### src/rtl/hcsr04_emulator_if.sv
// Sensor-side handshake bundle for the HC-SR04 emulator.
// master: the measuring block (drives trigger and the programmed distance).
// slave:  the emulator (answers with echo, busy and the accepted-trigger count).
interface hcsr04_emulator_if;
    logic        trigger;
    logic [15:0] dist_ticks;
    logic        echo;
    logic        busy;
    logic [7:0]  pulse_count;

    modport master (
        output trigger,
        output dist_ticks,
        input  echo,
        input  busy,
        input  pulse_count
    );

    modport slave (
        input  trigger,
        input  dist_ticks,
        output echo,
        output busy,
        output pulse_count
    );
endinterface

### src/rtl/hcsr04_emulator.sv
// HC-SR04 ultrasonic sensor emulator: qualifies a trigger pulse, waits a fixed
// burst delay, then drives an echo pulse whose width is the programmed distance
// in ticks of CLK_DIV clock cycles.
// Optional build macro HCSR04_EMULATOR_JITTER_EN adds 0..3 ticks of LFSR jitter
// to each echo width (saturating at MAX_ECHO_TICKS).
module hcsr04_emulator #(
    parameter int unsigned CLK_DIV          = 500,
    parameter int unsigned TRIG_MIN_TICKS   = 1,
    parameter int unsigned ECHO_DELAY_TICKS = 46,
    parameter int unsigned MAX_ECHO_TICKS   = 3800,
    parameter int unsigned HOLDOFF_TICKS    = 0
) (
    input  logic             clk,
    input  logic             rst_n,
    hcsr04_emulator_if.slave bus
);
    localparam logic [31:0] TrigMinCyc = 32'(TRIG_MIN_TICKS * CLK_DIV);
    localparam logic [31:0] DelayCyc   = 32'(ECHO_DELAY_TICKS * CLK_DIV);
    localparam logic [31:0] HoldCyc    = 32'(HOLDOFF_TICKS * CLK_DIV);
    localparam logic [31:0] SubMax     = 32'(CLK_DIV - 1);
    localparam logic [15:0] MaxEcho    = 16'(MAX_ECHO_TICKS);

    typedef enum logic [2:0] {StIdle, StTrig, StDelay, StEcho, StHoldoff} state_e;

    state_e      r_state;
    logic [31:0] r_cnt;
    logic [31:0] r_sub;
    logic [15:0] r_tick;
    logic [15:0] r_width;
    logic        r_echo;
    logic        r_busy;
    logic [7:0]  r_pulse_count;

    logic        r_sync1;
    logic        r_sync2;
    logic        r_trig_d;
    logic [1:0]  r_seen;
    logic        r_armed;

    logic        w_rise;
    logic        w_fall;
    logic        w_accept;
    logic [15:0] w_dist_clamped;
    logic [15:0] w_width;

    assign w_rise   = r_sync2 & ~r_trig_d;
    assign w_fall   = ~r_sync2 & r_trig_d;
    assign w_accept = (r_state == StTrig) && w_fall && (r_cnt >= TrigMinCyc);

    assign w_dist_clamped = ((bus.dist_ticks == 16'd0) || (bus.dist_ticks > MaxEcho)) ?
                            MaxEcho : bus.dist_ticks;

    // Synchronise trigger; arm only after a genuine low has been seen since reset,
    // so a trigger held high through reset must fall and rise again.
    always_ff @(posedge clk or negedge rst_n) begin
        if (!rst_n) begin
            r_sync1  <= 1'b0;
            r_sync2  <= 1'b0;
            r_trig_d <= 1'b0;
            r_seen   <= 2'b00;
            r_armed  <= 1'b0;
        end else begin
            r_sync1  <= bus.trigger;
            r_sync2  <= r_sync1;
            r_trig_d <= r_sync2;
            r_seen   <= {r_seen[0], 1'b1};
            if (r_seen[1] && !r_sync2) begin
                r_armed <= 1'b1;
            end
        end
    end

`ifdef HCSR04_EMULATOR_JITTER_EN
    logic [15:0] r_lfsr;
    logic [16:0] w_jit_sum;

    assign w_jit_sum = {1'b0, w_dist_clamped} + {15'd0, r_lfsr[1:0]};
    assign w_width   = (w_jit_sum > {1'b0, MaxEcho}) ? MaxEcho : w_jit_sum[15:0];

    // Fibonacci LFSR, taps 16,14,13,11; steps once per accepted trigger.
    always_ff @(posedge clk or negedge rst_n) begin
        if (!rst_n) begin
            r_lfsr <= 16'hACE1;
        end else if (w_accept) begin
            r_lfsr <= {r_lfsr[14:0], r_lfsr[15] ^ r_lfsr[13] ^ r_lfsr[12] ^ r_lfsr[10]};
        end
    end
`else
    assign w_width = w_dist_clamped;
`endif

    // Main sequencer: trigger qualification, burst delay, echo, holdoff.
    always_ff @(posedge clk or negedge rst_n) begin
        if (!rst_n) begin
            r_state       <= StIdle;
            r_cnt         <= '0;
            r_sub         <= '0;
            r_tick        <= '0;
            r_width       <= '0;
            r_echo        <= 1'b0;
            r_busy        <= 1'b0;
            r_pulse_count <= '0;
        end else begin
            unique case (r_state)
                StIdle: begin
                    if (w_rise && r_armed) begin
                        r_state <= StTrig;
                        r_cnt   <= 32'd1;  // the cycle that showed the rise counts
                        r_busy  <= 1'b1;
                    end
                end
                StTrig: begin
                    if (w_fall) begin
                        if (w_accept) begin
                            r_width       <= w_width;
                            r_pulse_count <= r_pulse_count + 8'd1;
                            r_cnt         <= '0;
                            r_state       <= StDelay;
                        end else begin
                            r_state <= StIdle;
                            r_busy  <= 1'b0;
                        end
                    end else if (r_cnt < TrigMinCyc) begin
                        r_cnt <= r_cnt + 32'd1;
                    end
                end
                StDelay: begin
                    if (r_cnt == DelayCyc) begin
                        r_state <= StEcho;
                        r_echo  <= 1'b1;
                        r_sub   <= '0;
                        r_tick  <= '0;
                    end else begin
                        r_cnt <= r_cnt + 32'd1;
                    end
                end
                StEcho: begin
                    if (r_sub == SubMax) begin
                        r_sub <= '0;
                        if (r_tick == r_width - 16'd1) begin
                            r_echo <= 1'b0;
                            if (HOLDOFF_TICKS > 0) begin
                                r_state <= StHoldoff;
                                r_cnt   <= '0;
                            end else begin
                                r_state <= StIdle;
                                r_busy  <= 1'b0;
                            end
                        end else begin
                            r_tick <= r_tick + 16'd1;
                        end
                    end else begin
                        r_sub <= r_sub + 32'd1;
                    end
                end
                StHoldoff: begin
                    if (r_cnt == HoldCyc - 32'd1) begin
                        r_state <= StIdle;
                        r_busy  <= 1'b0;
                    end else begin
                        r_cnt <= r_cnt + 32'd1;
                    end
                end
                default: begin
                    r_state <= StIdle;
                    r_busy  <= 1'b0;
                    r_echo  <= 1'b0;
                end
            endcase
        end
    end

    assign bus.echo        = r_echo;
    assign bus.busy        = r_busy;
    assign bus.pulse_count = r_pulse_count;
endmodule
### src/flat_wrapper.sv
// flat-port wrapper written by rule: the top's interface ports become plain ports
module hcsr04_emulator_flat 
#(
    parameter int unsigned CLK_DIV          = 500,
    parameter int unsigned TRIG_MIN_TICKS   = 1,
    parameter int unsigned ECHO_DELAY_TICKS = 46,
    parameter int unsigned MAX_ECHO_TICKS   = 3800,
    parameter int unsigned HOLDOFF_TICKS    = 0
)
  (clk, rst_n, bus_trigger, bus_dist_ticks, bus_echo, bus_busy, bus_pulse_count);
  hcsr04_emulator_if bus_i ();
  input  logic clk;
  input  logic rst_n;
  input wire logic [$bits(bus_i.trigger)-1:0] bus_trigger;
  input wire logic [$bits(bus_i.dist_ticks)-1:0] bus_dist_ticks;
  output wire logic [$bits(bus_i.echo)-1:0] bus_echo;
  output wire logic [$bits(bus_i.busy)-1:0] bus_busy;
  output wire logic [$bits(bus_i.pulse_count)-1:0] bus_pulse_count;
  assign bus_i.trigger = bus_trigger;
  assign bus_i.dist_ticks = bus_dist_ticks;
  assign bus_echo = bus_i.echo;
  assign bus_busy = bus_i.busy;
  assign bus_pulse_count = bus_i.pulse_count;
  hcsr04_emulator #(.CLK_DIV(CLK_DIV), .TRIG_MIN_TICKS(TRIG_MIN_TICKS), .ECHO_DELAY_TICKS(ECHO_DELAY_TICKS), .MAX_ECHO_TICKS(MAX_ECHO_TICKS), .HOLDOFF_TICKS(HOLDOFF_TICKS)) u_core (.clk(clk), .rst_n(rst_n), .bus(bus_i));
endmodule
### config.mk
export PLATFORM = ihp-sg13g2
export DESIGN_NAME = hcsr04_emulator_flat
export DESIGN_NICKNAME = d
export VERILOG_FILES = /design/src/rtl/hcsr04_emulator_if.sv /design/src/rtl/hcsr04_emulator.sv /design/src/flat_wrapper.sv
export SDC_FILE = /design/constraint.sdc
export NUM_CORES = 1
export LEC_CHECK = 0
export ABC_AREA = 1
export BUFFER_PORTS_ARGS = -buffer_cell sg13g2_buf_2
export CAP_MARGIN = 10
export CORE_MARGIN = 25
export CORE_UTILIZATION = 50
export DETAILED_ROUTE_END_ITERATION = 12
export HOLD_SLACK_MARGIN = 0.1
export MAX_ROUTING_LAYER = Metal4
export PLACE_DENSITY = 0.71
export SLEW_MARGIN = 40
export SYNTH_ARGS = -nofsm -noshare
export SYNTH_HDL_FRONTEND = slang
export SYNTH_SLANG_ARGS = --single-unit
### constraint.sdc
create_clock -name clk -period 2.13 [get_ports clk]
set_clock_uncertainty 0.15 [all_clocks]
set_input_delay 0.213 -clock clk [delete_from_list [all_inputs] [get_ports clk]]
set_output_delay 0.213 -clock clk [all_outputs]
set_load 0.01 [all_outputs]
==> impl_results.md, run 1 <==
* VDD IR-drop max at around 7.8 mV
* Utilization after layout at about three fifths
* Post-synthesis mux area share at 0%
* Row count at 38
* Count of final setup violators at 0
* Slew headroom at between 80% and 90%
* CTS H-Tree Depth at 4
* CTS Buf Count at 17
* Syn nets at slightly below 800
* HPWL Detailed at 14100 µm
* CP max-delay cell: dfrbpq_1
* Leak at 593 nW
* Setup ws final at 0.127 ns
* Sw Share at between 10% and 20%
* Failing checks: max-fanout violations
* DRC Markers at 0
* Crit Path Class: reg -> reg
* Synthesized-area fraction occupied by and/or/nand/nor cells at 32.7%
* Synth warnings at 1
* CP Buf/Inv Count at 7
* Main combinational cell family by area after synthesis: simple AND/OR/NAND/NOR gates
* Xor and xnor fraction of the mapped netlist area at 2.15%
* Sequential power share at between 50% and 60%
* Compound-cell area share of the yosys netlist at slightly below 8%
* Worst hold slack at approximately 0.10 ns
* Max-slew violations at 0
* Synthesis-to-finish area growth at 17.2%
* Final nets at between 900 and 1000
* CTS tree: built
* #FFs+latches synth at between 100 and 150
* Min Tclk post-route at about 2 ns
* Initial antenna violation count at 0
* Syn_area_per_cell at 14.1 µm²
* Metal3 wire length at roughly 7500 µm
* Crit path required time at ~2.2 ns
* Max-fanout violation count at 1
* Die area at 38900 µm²
* Max Fclk at 499 MHz
* Synth cell types at 29
* Wire per inst at 20.7 µm
* Power density over the cells at 386 nW/µm²
* # diodes at 0
* Critical Path Max Stage Delay at 0.19 ns
* MaxCap Viol Count at 0
* Clock share of power at between 30% and 40%
* Combinational Power Share at under 10%
* Initial cell density of the core at around half
* Status: finished with violations
* Register area share after synthesis at ~50%
* Mapped Area at 10800 µm²
* # IOs at 29
* Initial DRC Count at ~210
* Internal at between 4 and 5 mW
* Gate Count Post-Synth at between 700 and 800
* Skew-Pair Late Insertion Delay at ~0.3 ns
* Overflow after GRT at 0
* Die extent in x at between 150 and 200 µm
* Worst Hold Class: reg -> reg
* Final RePlAce weighted congestion at approximately 0.57
* Tap cells at 0
* CTS Buffer Depth at 2
* Metal2 WL at 10200 µm
* Antenna-violating nets left at 0
* Critical Path, Cell by Cell: nand2_1 -> nor3_1 -> nand3_1 -> buf_1 -> inv_1 -> nand2_1 -> inv_1 -> nand2_1 -> nor2_1 -> inv_1 -> nor3_1 -> inv_1 -> nor2_1 -> inv_1 -> nor2_1 -> inv_1 -> nand2_1 -> nand3_1 -> o21ai_1
* Peak fanout along the critical path at 3
* Total power at roughly 5 mW
* Root Buffer: buf_8
* P_sw at around 0.82 mW
* Worst Max-Slew Pin Slew at between 0.2 and 0.3 ns
* Via/cell ratio at ~5.9
* Routed WL at between 15000 and 20000 µm
* RSZ-0062 raised after global routing: yes
* Tcrit/Tclk final at 94.0%
* Worst setup SP type: flip-flop
* Vias in the first global route at between 5000 and 6000
* First drt pass iteration count at 4
* Via count at 5299
* Endpoint type of the worst setup path: flip-flop
* Crit path top cell by count: inv_1
* Endpoints failing hold at 0
* Share of layout cells above drive strength 1 at 12.2%
* Largest net degree at the start of global routing at 17
* Core ar. at 21000 µm²
* Post-place setup slack at around 0.094 ns
* PortBufs at 28
* Arr. time, crit path at between 2 and 2.5 ns
* Routed wl Metal4 at 758 µm
* Die H at around 200 µm
* First-pass GRT wire length at 30500 µm
* CP top delay family: simple AND/OR/NAND/NOR gates
* Clock transition at path regs at around 0.030 ns
* Total GRT Usage at under 10%
* Top FF cell, synth: dfrbpq_1
* # clock sinks at 110
cell usage in the layout (no fill, tap or decap), types with 3 or more instances in the layout:
cell type / synthesis / layout
dlygate4sd3_1: 0 / 17
buf_2: 3 / 35
nand4_1: 15 / 15
nand2b_1: 4 / 4
xnor2_1: 14 / 14
a221oi_1: 5 / 5
nor2b_1: 14 / 12
nor2_2: 15 / 19
and2_1: 4 / 4
nand3_1: 60 / 60
buf_16: 0 / 16
nor4_1: 12 / 12
a21o_1: 3 / 3
nor3_1: 53 / 53
nor2_1: 82 / 78
nand2_2: 11 / 24
buf_8: 1 / 5
a21oi_1: 29 / 29
o21ai_1: 42 / 42
nand2_1: 136 / 123
inv_1: 120 / 122
nor3_2: 3 / 3
and3_1: 5 / 5
a22oi_1: 8 / 8
buf_1: 13 / 65
dfrbpq_1: 110 / 108
kinds of logic (layout without fill, tap and decap cells):
logic type / Yosys count / count (layout)
flip-flops: 110 / 110
other: 1 / 1
buffers and inverters: 138 / 262
XOR/XNOR: 16 / 16
AO/OA/AOI/OAI: 87 / 87
AND/OR/NAND/NOR: 417 / 417
flip-flops by register name, indices dropped and copies added (netlist names):
| register | cells |
|---|---|
| u_core.r_sub | 32 |
| u_core.r_cnt | 32 |
| u_core.r_state | 2 |
| u_core.r_tick | 16 |
| u_core.bus.echo | 1 |
| u_core.r_armed | 1 |
| u_core.r_sync2 | 1 |
| u_core.r_trig_d | 1 |
| u_core.r_sync1 | 1 |
| u_core.bus.busy | 1 |
| u_core.r_seen | 2 |
| u_core.bus.pulse_count | 8 |
| u_core.r_width | 12 |
cell type report:
| class | instances | area [µm²] |
|---|---|---|
| clock buffers | 17 | 749 |
| clock inverters | 2 | 10.9 |
| fillers | 1104 | 8340 |
| inverters | 121 | 664 |
| multi-input cells | 520 | 4690 |
| flip-flops and latches | 110 | 5390 |
| tie cells | 1 | 7.26 |
| repair buffers | 122 | 1180 |
power by group through the flow:
stage	clock network (mW)	logic, mW	registers (mW)
final	1.69	0.342	2.86
after CTS	1.72	0.334	2.86
after global placement	0	0.306	2.89
after detailed placement	0	0.317	2.89
after floorplan	0	0.203	2.88
after global routing	1.80	0.386	2.87
worst paths after layout:
kind,start,endpoint,slack [ns],cells after the start
min,u_core.r_sync2,u_core.r_trig_d,0.10,0
max reg2reg,u_core.r_sub[6],u_core.r_sub[19],0.13,19
max,u_core.r_sub[6],u_core.r_sub[19],0.13,19
max in group asynchronous,rst_n,u_core.r_tick[0],0.86,5
min in group asynchronous,rst_n,u_core.r_cnt[31],0.35,2
min reg2reg,u_core.r_sync2,u_core.r_trig_d,0.10,0
synthesized netlist by cell type (all sizes together), types with 3 or more instances:
library cell,count,area share (%)
a21oi,29,2.4
o21ai,42,3.5
nand3,60,5.0
xnor2,14,1.9
and3,5,0.59
dfrbpq,110,50
a21o,3,0.35
a22oi,8,0.80
a221oi,5,0.67
nand4,15,1.5
nand2,147,10
and2,4,0.34
buf,17,1.3
nor2b,14,1.2
nor3,56,4.9
inv,121,6.1
nor2,97,7.0
nand2b,4,0.34
nor4,13,1.4
layer usage:
metal / track usage (%) / vias up / share of wire (%)
Metal3: 9.81 / 141 / 41
Metal2: 16.9 / 2320 / 55
Metal1: - / 2838 / -
Metal5: - / - / 0
Metal4: 0.182 / 0 / 4.1
stage by stage:
| stage | std cells | setup TNS [ns] | cell area (µm²) |
|---|---|---|---|
| final | 893 | 0 | 12700 |
| after global routing | 893 | -0.466 | 12700 |
| after CTS | 876 | 0 | 12400 |
| after detailed placement | 840 | 0 | 11400 |
| after global placement | 840 | 0 | 11400 |
| after floorplan | 769 | 0 | 10800 |
worst register-to-register path, stage by stage (launching register included):
cell and delay [ns]:
dfrbpq_1 0.19, nand2_1 0.06, nor3_1 0.13, nand3_1 0.16
buf_1 0.13, inv_1 0.07, nand2_1 0.08, inv_1 0.06
nand2_1 0.07, nor2_1 0.12, inv_1 0.06, nor3_1 0.09
inv_1 0.09, nor2_1 0.07, inv_1 0.06, nor2_1 0.07
inv_1 0.05, nand2_1 0.04, nand3_1 0.09, o21ai_1 0.06
what timing repair did:
| action | 4_1_cts | 5_1_grt |
|---|---|---|
| resized for setup | 0 | 30 |
| setup buffers | 0 | 17 |
| setup endpoints to repair | 0 | 43 |
| hold buffers | 17 | 0 |
| hold endpoints to repair | 16 | 0 |
Note: power is estimated with default switching activity, not from simulation.
==> run 2, diff against run 1 <==
ABC_AREA = not set   (was 1)
GPL_TIMING_DRIVEN = 0   (was not set)
==> impl_results.md, run 2 <==
* Status: finished with violations
* Failing checks: max-fanout violations
* Via/cell ratio at around 7
* Setup TNS at 0 ns
* Share of layout cells above drive strength 1 at ~14%
* Max Fclk at between 400 and 500 MHz
* Beginning of the critical path: u_core.r_cnt[18]
* Commonest non-fill, non-tap cell in the layout: o21ai_1
* Mapped Area at approximately 12000 µm²
* Clock transition at path regs at 0.03 ns
* Tap cells at 0
* Reg2Reg Depth at 10
* Post-synth top area share at a little under half
* Most frequent cells after synthesis: 118 x o21ai_1, 110 x dfrbpq_1, 61 x nand2_1, 61 x nor2_1, 58 x nand3_1
* Die area at slightly above 40000 µm²
* CTS H-Tree Depth at 4
* Synthesis-to-finish area growth at 16.4%
* Worst Max-Slew Pin Slew at between 0.3 and 0.4 ns
* Design area at 13500 µm²
* Via count at 6036
* Hold path start: u_core.r_armed
* Worst hold slack at 0.132 ns
* Reg-to-reg startpoint: u_core.r_cnt[18]
* Worst Hold Class: reg -> reg
* CTS Buf Count at 17
* # IOs at 29
* Crit Path Class: reg -> reg
* Area occupied by multi-input gates at around 5500 µm²
* Leak at 633 nW
* CTS tree: built
* Worst reg2reg setup slack at around 0.11 ns
* CP endpoint: u_core.r_width[11]
* Slew headroom at between 80% and 90%
* First drt pass iteration count at 5
* FF+latch area at 5390 µm²
* Cell taking the most area after synthesis: dfrbpq_1
* Post-place setup slack at -0.281 ns
* Skew-Pair Late Insertion Delay at ~0.30 ns
* Power density over the cells at approximately 370 nW/µm²
* Dominant cells by area after synthesis: dfrbpq_1 46%, o21ai_1 9.2%, nand3_1 4.5%
* Die extent in x at 202 µm
* DRC Markers at 0
* Root Buffer: buf_8
* Synth warnings at 1
* Initial antenna violation count at 0
* Overflow after GRT at 0
* Register area share after synthesis at 46.5%
* Tcrit/Tclk final at a little over nine tenths
* VDD IR-drop max at around 4.6 mV
* Largest regs: u_core.r_cnt x32, u_core.r_sub x32, u_core.r_tick x16
* MaxCap Viol Count at 0
* Syn_area_per_cell at 15.1 µm²
* HPWL Detailed at approximately 17000 µm
* Max-fanout violation count at 1
* Endpoint type of the worst setup path: flip-flop
* Total power at 4.96 mW
* #FFs+latches synth at between 100 and 150
* Largest net degree at the start of global routing at 17
* Arr. time, crit path at 2.05 ns
* PortBufs at 28
* Peak fanout along the critical path at 8
* First-pass GRT wire length at ~38000 µm
* Max-slew violations at 0
* Reg-to-reg endpoint: u_core.r_width[11]
* Setup ws final at 0.113 ns
* Worst setup SP type: flip-flop
* # diodes at 0
* CTS Buffer Depth at 2
* Core ar. at between 20000 and 25000 µm²
* Initial DRC Count at 390
* Top FF cell, synth: dfrbpq_1
* Fillers at approximately 1200
* Antenna-violating nets left at 0
* # clock sinks at 110
* Die H at 202 µm
* Initial cell density of the core at 51.9%
* Most common cell in the netlist: o21ai_1
* Crit path required time at about 2.2 ns
* Wire per inst at roughly 27 µm
* Final RePlAce weighted congestion at 0.565
* Vias in the first global route at roughly 5900
* Gate Count Post-Synth at about 770
* Syn nets at 785
* Total GRT Usage at a little over a tenth
* Routed WL at around 24000 µm
* Endpoints failing hold at 0
* Count of final setup violators at 0
* Final nets at just over 900
* Min Tclk post-route at roughly 2.0 ns
* Row count at 39
* Most frequent cells in the layout: 118 x o21ai_1, 107 x dfrbpq_1, 66 x buf_1, 64 x buf_2, 59 x nor2_1
* Dpl cell area at between 10000 and 15000 µm²
* Synth cell types at 33
-- run 2: cell types whose count changed after synthesis, sizes merged, moves of 11 or more --
cell and delta:
inv -77, nor4 +11, and2 +17, and4 +11, buf +42, o21ai +76
nor3 -24, nor2 -36, nand2 -86, xor2 +14
-- run 2: critical path, stage by stage (launching register included) --
cell and delay [ns]:
dfrbpq_1 0.23, nor4_2 0.16, nand3_1 0.18, nor4_2 0.25, buf_2 0.16, nor2_1 0.06, buf_1 0.10, buf_4 0.11
o21ai_1 0.06, o21ai_1 0.06, dlygate4sd3_1 0.38
-- run 2: how the worst min path moves through the flow --
stage                                    to  slack, ns  depth (start not counted)
after floorplan            u_core.r_seen[1]       0.03                          0
after global placement     u_core.r_seen[1]       0.04                          0
after detailed placement   u_core.r_seen[1]       0.03                          0
after CTS                 u_core.r_width[1]       0.10                          6
after global routing      u_core.r_width[1]       0.15                          6
final                        u_core.r_armed       0.13                          1
-- run 2: layout make-up --
type                       count  share of cell area, %
multi-input combinational    552                   41.0
sequential                   110                   40.0
timing repair buffer         104                   7.72
clock buffer                  17                   5.55
buffer                        57                   3.85
inverter                      44                   1.79
clock inverter                 2                 0.0807
tie                            1                 0.0538
-- run 2: logic make-up (layout without fill, tap and decap cells) --
| family | after synthesis | in the layout | synth area share, % |
|---|---|---|---|
| simple gates | 346 | 346 | 28.2 |
| compound gates | 168 | 168 | 13.7 |
| flops | 110 | 110 | 46.5 |
| buf+inv | 103 | 224 | 6.54 |
| xor+xnor | 31 | 31 | 3.88 |
| mux | 7 | 7 | 1.10 |
| other cells | 1 | 1 | 0.0626 |
-- run 2: power breakdown --
part	total [mW]	internal (mW)	switching [mW]
logic	0.393	0.164	0.229
registers	2.85	2.83	0.0201
clock network	1.72	1.13	0.593
-- run 2: repair_timing --
action / in CTS / in global routing
hold endpoints to repair: 16 / 0
pin swaps: 4 / 10
cloned: 0 / 0
setup buffers: 3 / 6
setup endpoints to repair: 33 / 59
gates resized for setup: 6 / 36
hold buffers: 19 / 0
-- run 2: routing by layer --
layer,track usage [%],routed length (µm),part of all wire [%],up-vias
Metal5,-,0,0,-
Metal4,0.317,1270,5.4,0
Metal3,10.8,9550,40,234
Metal2,20.6,12800,54,2793
Metal1,-,-,-,3009
-- run 2: through the flow --
| step | std cells | util (%) |
|---|---|---|
| floorplan | 766 | - |
| global placement | 794 | 53.0 |
| CTS | 883 | 59.5 |
| finish | 887 | 60.3 |
| global route | 887 | 60.3 |
| detailed placement | 842 | 54.6 |
==> run 3, diff against run 2 <==
CELL_PAD_IN_SITES_DETAIL_PLACEMENT = 1   (was not set)
CELL_PAD_IN_SITES_GLOBAL_PLACEMENT = 2   (was not set)
CORE_UTILIZATION = 41   (was 50)
PLACE_DENSITY = 0.84   (was 0.71)
==> impl_results.md, run 3 (same netlist as run 2, synthesis figures left out) <==
* CP Buf/Inv Count at 6
* HPWL Detailed at approximately 20000 µm
* Worst setup SP type: flip-flop
* Crit path required time at roughly 2.2 ns
* Endpoint type of the worst setup path: flip-flop
* DRC Markers at 0
* Max Fclk at between 400 and 500 MHz
* Utilization after layout at 48.5%
* CP max-delay cell: dlygate4sd3_1
* Vias in the first global route at ~6300
* Max-fanout violation count at 1
* Tcrit/Tclk final at 95.5%
* Min Tclk post-route at about 2.0 ns
* Critical Path Max Stage Delay at around 0.38 ns
* PortBufs at 28
* Total GRT Usage at a little over a tenth
* Worst Hold Class: in -> async
* Failing checks: max-fanout violations
* Antenna-violating nets left at 0
* Worst hold slack at 0.126 ns
* Area occupied by multi-input gates at approximately 5500 µm²
* Final nets at 910
* Synthesis-to-finish area growth at 16.6%
* First-pass GRT wire length at ~42000 µm
* VDD IR-drop max at around 13 mV
* Top Metal Used: Metal4
* Max-slew violations at 0
* Crit path top cell by count: buf_2
* Arr. time, crit path at between 2 and 2.5 ns
* Status: finished with violations
* Largest net degree at the start of global routing at 17
* CTS tree: built
* Initial antenna violation count at 0
* Crit Path Class: reg -> reg
* CTS H-Tree Depth at 4
* Share of layout cells above drive strength 1 at approximately an eighth
* Initial cell density of the core at between 40% and 50%
* MaxCap Viol Count at 0
* # clock sinks at 110
* FF+latch area at about 5400 µm²
* Total power at approximately 5 mW
* Routed wl Metal4 at about 520 µm
* Count of final setup violators at 0
* Core ar. at between 20000 and 30000 µm²
* Largest regs: u_core.r_cnt x32, u_core.r_sub x32, u_core.r_tick x16
* Routed WL at approximately 27000 µm
* Wire per inst at slightly above 30 µm
* Root Buffer: buf_8
* Clock transition at path regs at 0.03 ns
* Critical Path, Cell by Cell: buf_2 -> nor4_2 -> nand3_1 -> buf_4 -> nor4_2 -> buf_2 -> or2_1 -> buf_1 -> buf_2 -> a22oi_1 -> dlygate4sd3_1
* Metal3 wire length at just over 10000 µm
* CTS Buf Count at 17
* Via count at 6032
* Initial DRC Count at between 300 and 400
* Leak at 880 nW
* Worst Max-Slew Pin Slew at around 0.38 ns
* Row count at between 40 and 50
* Die H at 218 µm
* Die area at approximately 48000 µm²
* Fillers at slightly below 2000
* Skew-Pair Late Insertion Delay at roughly 0.31 ns
* Final RePlAce weighted congestion at about 0.56
* Via/cell ratio at a little under 7
* Tap cells at 0
* First drt pass iteration count at 4
* CP top delay family: buffers and inverters
* Metal2 WL at 16200 µm
* Die extent in x at around 220 µm
* # IOs at 29
* Peak fanout along the critical path at 7
* Overflow after GRT at 0
* Endpoints failing hold at 0
* CTS Buffer Depth at 2
* # diodes at 0
* Slew headroom at a little over four fifths
* Commonest non-fill, non-tap cell in the layout: o21ai_1
* Power density over the cells at 368 nW/µm²
* Most frequent cells in the layout: 118 x o21ai_1, 110 x dfrbpq_1, 72 x buf_1, 61 x buf_2, 59 x nor2_1
-- run 3: repair_timing --
| item | in CTS | in global routing |
|---|---|---|
| pin swaps | 3 | 11 |
| setup buffers | 5 | 8 |
| resized for setup | 9 | 29 |
| hold buffers | 18 | 0 |
| setup endpoints to repair | 35 | 65 |
| endpoints found under the hold margin | 16 | 0 |
-- run 3: per-layer routing --
metal	vias up	GRT usage (%)
Metal5	-	-
Metal4	0	0.0919
Metal3	106	10.4
Metal2	2911	20.8
Metal1	3015	-
-- run 3: path summary, 6_finish.rpt --
| path | startpoint | to | slack, ns | depth (start not counted) |
|---|---|---|---|---|
| worst min register to register | u_core.r_armed | u_core.r_armed | 0.13 | 1 |
| max in group asynchronous | rst_n | u_core.r_sub[21] | 1.04 | 4 |
| min in group clk | bus_dist_ticks[13] | u_core.r_width[10] | 0.13 | 5 |
| worst min-delay path | rst_n | u_core.r_cnt[25] | 0.13 | 2 |
| worst max register to register | u_core.r_cnt[20] | u_core.r_width[4] | 0.1 | 11 |
| worst max-delay path | u_core.r_cnt[20] | u_core.r_width[4] | 0.1 | 11 |
-- run 3: area by class of cell --
type / count / area share [%]
Buffer: 58 / 3.89
Clock buffer: 17 / 5.54
Sequential cell: 110 / 39.8
Inverter: 44 / 1.77
Multi-Input combinational cell: 552 / 40.9
Tie cell: 1 / 0.0537
Timing Repair Buffer: 107 / 7.94
Clock inverter: 2 / 0.0805
-- run 3: through the flow --
stage,TNS [ns],setup slack (ns),instances,area [µm²]
finish,0,0.0960,891,13500
global route,-0.0541,-0.0258,891,13500
CTS,0,0.000450,884,13300
detailed placement,-3.83,-0.344,842,12200
global placement,0,0.0433,794,11800
floorplan,0,0.417,766,11600
-- run 3: report_power, final --
part,internal (mW),switching (mW)
clock,1.13,0.603
combinational,0.167,0.236
sequential,2.83,0.0202
total,4.12,0.860
-- run 3: worst register-to-register path, stage by stage, from the launching register on --
cell	delay [ns]
dfrbpq_1	0.16
buf_2	0.11
nor4_2	0.14
nand3_1	0.12
buf_4	0.11
nor4_2	0.19
buf_2	0.16
or2_1	0.09
buf_1	0.11
buf_2	0.13
a22oi_1	0.07
dlygate4sd3_1	0.38
